**src/rtl/prog_clock_divider.sv**
```systemverilog
// rtl/prog_clock_divider.sv - multi-channel programmable clock divider and tick generator
// Optional feature: define CLKDIV_SYNC_EN to add the sync_clr restart input.
// Each channel counts enabled clk edges, toggles clk_out every half cycles and
// pulses tick on each rising toggle. New divisors are staged in a one-deep
// pending slot per channel and only take effect at a half-period boundary.
module prog_clock_divider #(
  parameter int CW       = 32,
  parameter int NCH      = 2,
  parameter int DEF_HALF = 500000,
  localparam int CHW     = (NCH > 1) ? $clog2(NCH) : 1
) (
  input  logic           clk,
  input  logic           rst,
  input  logic [NCH-1:0] en,
  input  logic           ld_valid,
  output logic           ld_ready,
  input  logic [CHW-1:0] ld_ch,
  input  logic [CW-1:0]  ld_half,
  output logic [NCH-1:0] clk_out,
  output logic [NCH-1:0] tick
`ifdef CLKDIV_SYNC_EN
  ,
  input  logic           sync_clr
`endif
);

  logic [NCH-1:0][CW-1:0] cnt_q, cnt_d;
  logic [NCH-1:0][CW-1:0] half_q, half_d;
  logic [NCH-1:0][CW-1:0] pend_half_q, pend_half_d;
  logic [NCH-1:0]         pend_q, pend_d;
  logic [NCH-1:0]         clk_out_q, clk_out_d;
  logic [NCH-1:0]         tick_q, tick_d;
  logic                   ld_take;

  assign clk_out = clk_out_q;
  assign tick    = tick_q;
  assign ld_take = ld_valid & ld_ready;

  // Ready follows the addressed channel's pending slot; unknown channels always accept and drop.
  always_comb begin
    ld_ready = 1'b1;
    for (int i = 0; i < NCH; i++) begin
      if (ld_ch == CHW'(i)) ld_ready = ~pend_q[i];
    end
  end

  // Per-channel next state: restart, count/toggle with boundary apply, idle apply, then load capture.
  always_comb begin
    cnt_d       = cnt_q;
    half_d      = half_q;
    pend_half_d = pend_half_q;
    pend_d      = pend_q;
    clk_out_d   = clk_out_q;
    tick_d      = '0;
    for (int i = 0; i < NCH; i++) begin
`ifdef CLKDIV_SYNC_EN
      if (sync_clr) begin
        cnt_d[i]     = '0;
        clk_out_d[i] = 1'b0;
        if (pend_q[i]) begin
          half_d[i] = pend_half_q[i];
          pend_d[i] = 1'b0;
        end
      end else
`endif
      if (en[i]) begin
        if (cnt_q[i] == half_q[i] - CW'(1)) begin
          cnt_d[i]     = '0;
          clk_out_d[i] = ~clk_out_q[i];
          tick_d[i]    = ~clk_out_q[i];
          if (pend_q[i]) begin
            half_d[i] = pend_half_q[i];
            pend_d[i] = 1'b0;
          end
        end else begin
          cnt_d[i] = cnt_q[i] + CW'(1);
        end
      end else if (pend_q[i]) begin
        // A stopped channel has no boundary to wait for, so restart its count with the new value.
        cnt_d[i]  = '0;
        half_d[i] = pend_half_q[i];
        pend_d[i] = 1'b0;
      end
    end
    // Capture happens after apply so a load taken on a boundary waits for the next one.
    if (ld_take) begin
      for (int i = 0; i < NCH; i++) begin
        if (ld_ch == CHW'(i)) begin
          pend_d[i]      = 1'b1;
          pend_half_d[i] = (ld_half == '0) ? CW'(1) : ld_half;
        end
      end
    end
  end

  // State registers with asynchronous reset to the default divisor.
  always_ff @(posedge clk or posedge rst) begin
    if (rst) begin
      cnt_q       <= '0;
      pend_half_q <= '0;
      pend_q      <= '0;
      clk_out_q   <= '0;
      tick_q      <= '0;
      for (int i = 0; i < NCH; i++) half_q[i] <= CW'(DEF_HALF);
    end else begin
      cnt_q       <= cnt_d;
      half_q      <= half_d;
      pend_half_q <= pend_half_d;
      pend_q      <= pend_d;
      clk_out_q   <= clk_out_d;
      tick_q      <= tick_d;
    end
  end

endmodule
```
**config.mk**
```make
export PLATFORM = asap7
export DESIGN_NAME = prog_clock_divider
export DESIGN_NICKNAME = d
export VERILOG_FILES = /design/src/rtl/prog_clock_divider.sv
export SDC_FILE = /design/constraint.sdc
export NUM_CORES = 1
export LEC_CHECK = 0
export BUFFER_PORTS_ARGS = -buffer_cell BUFx2_ASAP7_75t_R
export CAP_MARGIN = 20
export CORE_UTILIZATION = 55
export CORNER = WC
export DETAILED_ROUTE_END_ITERATION = 16
export PLACE_DENSITY = 0.74
export SLEW_MARGIN = 10
export SYNTH_ARGS = -nofsm -noshare
export SYNTH_HDL_FRONTEND = slang
export SYNTH_SLANG_ARGS = --single-unit
```
**constraint.sdc**
```tcl
# times in ps, capacitances in fF
create_clock -name clk -period 2340 [get_ports clk]
set_input_delay 468 -clock clk [delete_from_list [all_inputs] [get_ports clk]]
set_output_delay 468 -clock clk [all_outputs]
set_load 2 [all_outputs]
```
==> impl_metrics.yaml, run 1 <==
power:
  power_density_nw_per_um2: 1520
  leakagePower_nw: 2110
  ir_worst_vdd_uv: 741
flow_run:
  drv_cap: 0
sta:
  rsz0062_at_grt: "no"
  post-route-min-period_ps: 1141
  clock_skew_ps: 9.19
  hold_viol: 0
  finalSetupViolCount: 0
  fmax_ghz: 0.876
  fin_setup_tns_ps: 0
  fin_crit_sh_pct: 48.8
  worst_pin_slew_ps: 267
  max_slew_margin_pct: 16.5
  slew_violations: 0
clocking:
  worstSkewPairLatency_ps: 132
  cts_tree: "done"
  cts_setup_buffers: 0
  cts_root_buf: "BUFx4"
  cts_buffer_depth: 2
  cts_resized: 0
  clock_tree.htree_level_count: 4
  cts.clk_slew.worst_paths_ps: 29
  cts_num_sinks: 198
  hold_buffers: 0
  numCtsBuffers: 17
setup_path:
  worstSetupPathType: "in -> out"
  arrival_ps: 673
  critPathCaptureType: "primary output"
  path_max_fanout: 34
  worstPathRequired_ps: 1872
  startpoint_type: "input port"
route:
  num_vias: 15300
  via_per_inst: 8.59
  antenna_left: 0
  drtIter0Drc: 507
  drc_errors: 0
  drt_wl_total_um: 4440
  wl_per_cell_um: 2.50
  first_pass_iters: 6
logic_synthesis:
  synth_compound_area_share_pct: 21.9
  synthXorXnorAreaFrac_pct: 9.86
  ys_top_cells_by_area: "DFFASRHQNx1 (36%), AND4x1 (6.0%), AOI211x1 (5.5%)"
  ys_seq_elements: 198
  synth_cells: 1471
  ys_seq_area_share_pct: 36.1
  synthAdderAreaFrac_pct: 0
  ys_async_sr_fraction_pct: 100
  yosysUniqueCellTypes: 39
  synth_ff_type: "DFFASRHQNx1"
  yosysWarnings: 1
  netlist.area_leader.share_pct: 36.1
  synthSimpleGateAreaFrac_pct: 25.6
  synth_comb_area_leader: "simple AND/OR/NAND/NOR gates"
  avgSynthCellArea_sq_um: 0.142
  yosys.area.top_type: "DFFASRHQNx1"
  syn_area_sq_um: 208
grt:
  grt_pass1_vias: 13300
  grt_pass1_wl_um: 7010
  grt_overflow: 0
  grt_usage_pct: 11.7
  grt_start_max_net_pins: 66
worst_hold_path:
  hp-class: "reg -> reg"
floorplan:
  dieArea_sq_um: 460
  die_y_um: 21.5
  fp.coreArea_sq_um: 372
  row_count: 71
  pin_count: 43
  initial_core_util_pct: 56.0
  die_x_um: 21.5
final_layout:
  diodes: 0
  post-route-util_pct: 59.8
  fill_cells: 1951
  regArea_sq_um: 75.1
  synthToLayoutAreaGrowth_pct: 6.72
  nets: 1663
  drive_gt1_share_pct: 27.0
  multi_input_comb_area_sq_um: 119
run_status:
  status: "complete, no violations"
placement:
  portBuffers: 42
  place_hpwl_um: 3050
  globalplace.congestion: 0.579
-- cells in the final DEF, fill, tap and decap left out, types with 3 or more instances in the layout --
| master | synthesis | layout |
|---|---|---|
| AO221x1 | 65 | 65 |
| BUFx8 | 0 | 3 |
| OA21x2 | 67 | 67 |
| DFFASRHQNx1 | 198 | 198 |
| BUFx2 | 113 | 58 |
| INVx1 | 105 | 100 |
| OA22x2 | 3 | 3 |
| INVx6 | 0 | 4 |
| AND3x1 | 126 | 126 |
| NAND3x1 | 15 | 15 |
| AND4x1 | 122 | 122 |
| BUFx10 | 0 | 17 |
| TIEHIx1 | 1 | 198 |
| OAI22x1 | 7 | 7 |
| INVx4 | 0 | 4 |
| INVx3 | 0 | 3 |
| AO31x2 | 3 | 3 |
| OAI21x1 | 24 | 24 |
| OR4x1 | 28 | 28 |
| XOR2x2 | 62 | 62 |
| AO22x1 | 6 | 6 |
| AND2x2 | 113 | 113 |
| OA211x2 | 10 | 10 |
| NAND2x1 | 42 | 42 |
| NOR2x1 | 19 | 19 |
| AOI21x1 | 11 | 11 |
| XNOR2x2 | 66 | 66 |
| AO21x1 | 84 | 84 |
| NOR3x1 | 3 | 3 |
| OR3x1 | 38 | 38 |
| OR2x2 | 13 | 13 |
| OR5x1 | 13 | 13 |
| AND5x1 | 19 | 19 |
| AO32x1 | 8 | 8 |
| AND2x4 | 3 | 3 |
| AOI211x1 | 66 | 66 |
-- cells by family (layout without fill, tap and decap cells) --
logic type,after synthesis,count (layout)
other cells,1,198
compound gates,361,361
simple gates,556,556
flops,198,198
xor+xnor,128,128
buf+inv,227,197
-- layout make-up --
type	count	area share, %
multi-input combinational	1045	53.8
sequential	198	33.8
tie	198	3.90
inverter	105	2.13
timing repair buffer	60	2.01
clock buffer	22	1.88
tap	142	1.86
clock inverter	10	0.663
-- flip-flops by register name, summed over array words and instances (netlist names) --
signal       count
pend_q           2
cnt_q           64
tick             2
pend_half_q     64
half_q          64
clk_out          2
-- path summary, 6_finish.rpt --
check | start | to | slack, ps | cells after the start
max | ld_ch | ld_ready | 1199 | 4
min | pend_half_q[63] | pend_half_q[63] | 92 | 1
max reg2reg | half_q[34] | cnt_q[53] | 1420 | 9
min reg2reg | pend_half_q[63] | pend_half_q[63] | 92 | 1
max in group asynchronous | rst | half_q[5] | 1524 | 4
min in group asynchronous | rst | half_q[20] | 380 | 2
-- cells in the mapped netlist (all sizes together) (38+ instances only) --
cell type  number
AOI211         66
OA21           67
AND3          128
OR3            38
BUF           122
XOR2           62
AND2          116
AO21           84
AO221          65
DFFASRHQN     198
AND4          122
XNOR2          66
INV           105
NAND2          42
-- report_power, final --
| part | internal [mW] | switching, mW | total [mW] |
|---|---|---|---|
| logic | 0.0857 | 0.0893 | 0.177 |
| clock network | 0.0309 | 0.0306 | 0.0616 |
| registers | 0.0770 | 0.0212 | 0.0986 |
| total | 0.194 | 0.141 | 0.337 |
-- worst max-delay path, stage by stage --
cell and delay (ps):
BUFx2 22, AND2x2 98, AO21x1 52, BUFx2 32
-- per-stage QoR --
step | instances | power (mW) | instance area, sq um | hold slack [ps] | setup slack (ps)
global route | 1780 | 0.348 | 222 | 94.6 | 1189
global placement | 1748 | 0.272 | 216 | 91.5 | 1198
floorplan | 1668 | 0.258 | 217 | 85.1 | 635
finish | 1780 | 0.337 | 222 | 91.6 | 1199
detailed placement | 1748 | 0.274 | 216 | 92.6 | 1198
CTS | 1780 | 0.335 | 222 | 92.3 | 1196
-- routing by layer --
layer / vias to the layer above / global-route usage (%) / wire (um) / part of all wire, %
M7: - / 0 / 0 / 0
M6: 0 / 0 / 0 / 0
M5: 0 / 2.12 / 64 / 1.4
M4: 59 / 2.20 / 551 / 12
M3: 1100 / 22.3 / 2130 / 48
M2: 8629 / 30.7 / 1700 / 38
M1: 5500 / - / - / -
Power figures use the tool's default switching activity.
==> inputs of run 2 (changes only) <==
- PLACE_DENSITY: 0.74 -> 0.77
- clock period: 2340 -> 1000 ps (I/O delays scaled with it)
==> impl_metrics.yaml, run 2 (synthesis gave the netlist of run 1 again) <==
final_layout:
  finalInstanceArea_sq_um: 223
  fill_cells: 1881
  post-route-util_pct: 59.9
  diodes: 0
  drive_gt1_share_pct: 27.2
  top_regs: "cnt_q (64), half_q (64), pend_half_q (64)"
  synthToLayoutAreaGrowth_pct: 6.94
  nets: 1666
  layout_common_cells: "DFFASRHQNx1 (198), TIEHIx1 (198), AND3x1 (126), AND4x1 (122), AND2x2 (113)"
sta:
  clock_skew_ps: 8.58
  fin_setup_tns_ps: 0
  worst_pin_slew_ps: 267
  hold_viol: 0
  fin_crit_sh_pct: 85.4
  fmax_ghz: 1.17
  finalSetupViolCount: 0
  max_slew_margin_pct: 16.6
  post-route-min-period_ps: 854
  hold_slack_ps: 92.3
  slew_violations: 0
  rsz0062_at_grt: "no"
setup_path:
  startpoint_type: "flop"
  critPathCaptureType: "flop"
  worstPathRequired_ps: 1122
  r2r-start: "half_q[34]"
  timing.rr.end: "cnt_q[53]"
  worstSetupPathType: "reg -> reg"
  path_max_fanout: 40
  arrival_ps: 976
  r2r_setup_slack_ps: 146
  ff2ff_path_depth: 8
clocking:
  clock_tree.htree_level_count: 4
  hold_buffers: 0
  cts_setup_buffers: 0
  cts_num_sinks: 198
  cts_root_buf: "BUFx4"
  cts_buffer_depth: 2
  numCtsBuffers: 17
  cts_tree: "done"
  worstSkewPairLatency_ps: 132
  cts.clk_slew.worst_paths_ps: 28
  cts_resized: 0
floorplan:
  fp.coreArea_sq_um: 372
  row_count: 71
  die_y_um: 21.5
  die_x_um: 21.5
  pin_count: 43
  dieArea_sq_um: 460
  initial_core_util_pct: 56.0
route:
  drt_wl_total_um: 4470
  num_vias: 15400
  first_pass_iters: 6
  via_per_inst: 8.63
  antenna_left: 0
  drc_errors: 0
  drtIter0Drc: 569
  wl_per_cell_um: 2.51
worst_hold_path:
  hp-class: "reg -> reg"
  min_to: "pend_half_q[63]"
  hp-start: "pend_half_q[63]"
  whs_path_depth: 1
run_status:
  status: "complete, no violations"
grt:
  grt_pass1_vias: 13600
  grt_overflow: 0
  grt_start_max_net_pins: 70
  grt_pass1_wl_um: 7050
  grt_usage_pct: 11.7
power:
  ir_worst_vdd_uv: 1750
  total_power_mw: 0.790
  leakagePower_nw: 2120
  power_density_nw_per_um2: 3550
placement:
  place_hpwl_um: 3080
  globalplace.congestion: 0.586
  portBuffers: 42
  placed_cell_area_sq_um: 217
flow_run:
  drv_cap: 0
run 2: changes by cell type in the layout (fill, tap and decap cells not counted), sizes merged:
| cell | change |
|---|---|
| BUF | +3 |
run 2: how the worst max path moves through the flow:
stage	from	endpoint	slack [ps]	cells past startpoint
finish	half_q[34]	cnt_q[53]	146	8
global route	half_q[34]	cnt_q[53]	125	8
CTS	half_q[34]	cnt_q[53]	155	8
detailed placement	half_q[34]	cnt_q[39]	163	8
global placement	half_q[32]	cnt_q[53]	173	8
floorplan	rst	half_q[13]	180	1
run 2: layout make-up:
type / count / area (sq um) / share of cell area [%]
well taps: 142 / 4.14 / 1.86
repair buffers: 63 / 4.77 / 2.14
multi-input cells: 1045 / 119 / 53.7
clock buffers: 22 / 4.39 / 1.97
flip-flops and latches: 198 / 75.1 / 33.7
tie cells: 198 / 8.66 / 3.89
inverters: 105 / 4.75 / 2.14
clock inverters: 10 / 1.40 / 0.629
run 2: metrics by stage:
step	instances	setup WS [ps]
2_1_floorplan	1668	180
3_3_place_gp	1751	173
3_5_place_dp	1751	163
4_1_cts	1783	155
5_1_grt	1783	125
6_report	1783	146
run 2: layer usage:
metal / part of all wire (%) / wire length [um] / vias up / track usage [%]
M1: - / - / 5506 / -
M2: 36 / 1610 / 8622 / 30.3
M3: 49 / 2180 / 1205 / 22.7
M4: 14 / 611 / 60 / 2.56
M5: 1.4 / 63 / 2 / 2.09
M6: 0 / 0 / 0 / 0
M7: 0 / 0 / - / 0
run 2: critical path, cell delays in order, from the launching register on:
cell and delay (ps):
DFFASRHQNx1 122, AND4x1 118, AND3x1 110, AND5x1 80, XNOR2x2 55, OR4x1 66
OR2x2 111, OR3x1 117, AND2x2 56
run 2: where the power goes:
part	internal, mW	switching [mW]	leakage [nW]
Clock	0.0763	0.0719	107
Sequential	0.180	0.0501	429
Combinational	0.201	0.208	1590
Total	0.457	0.330	2120
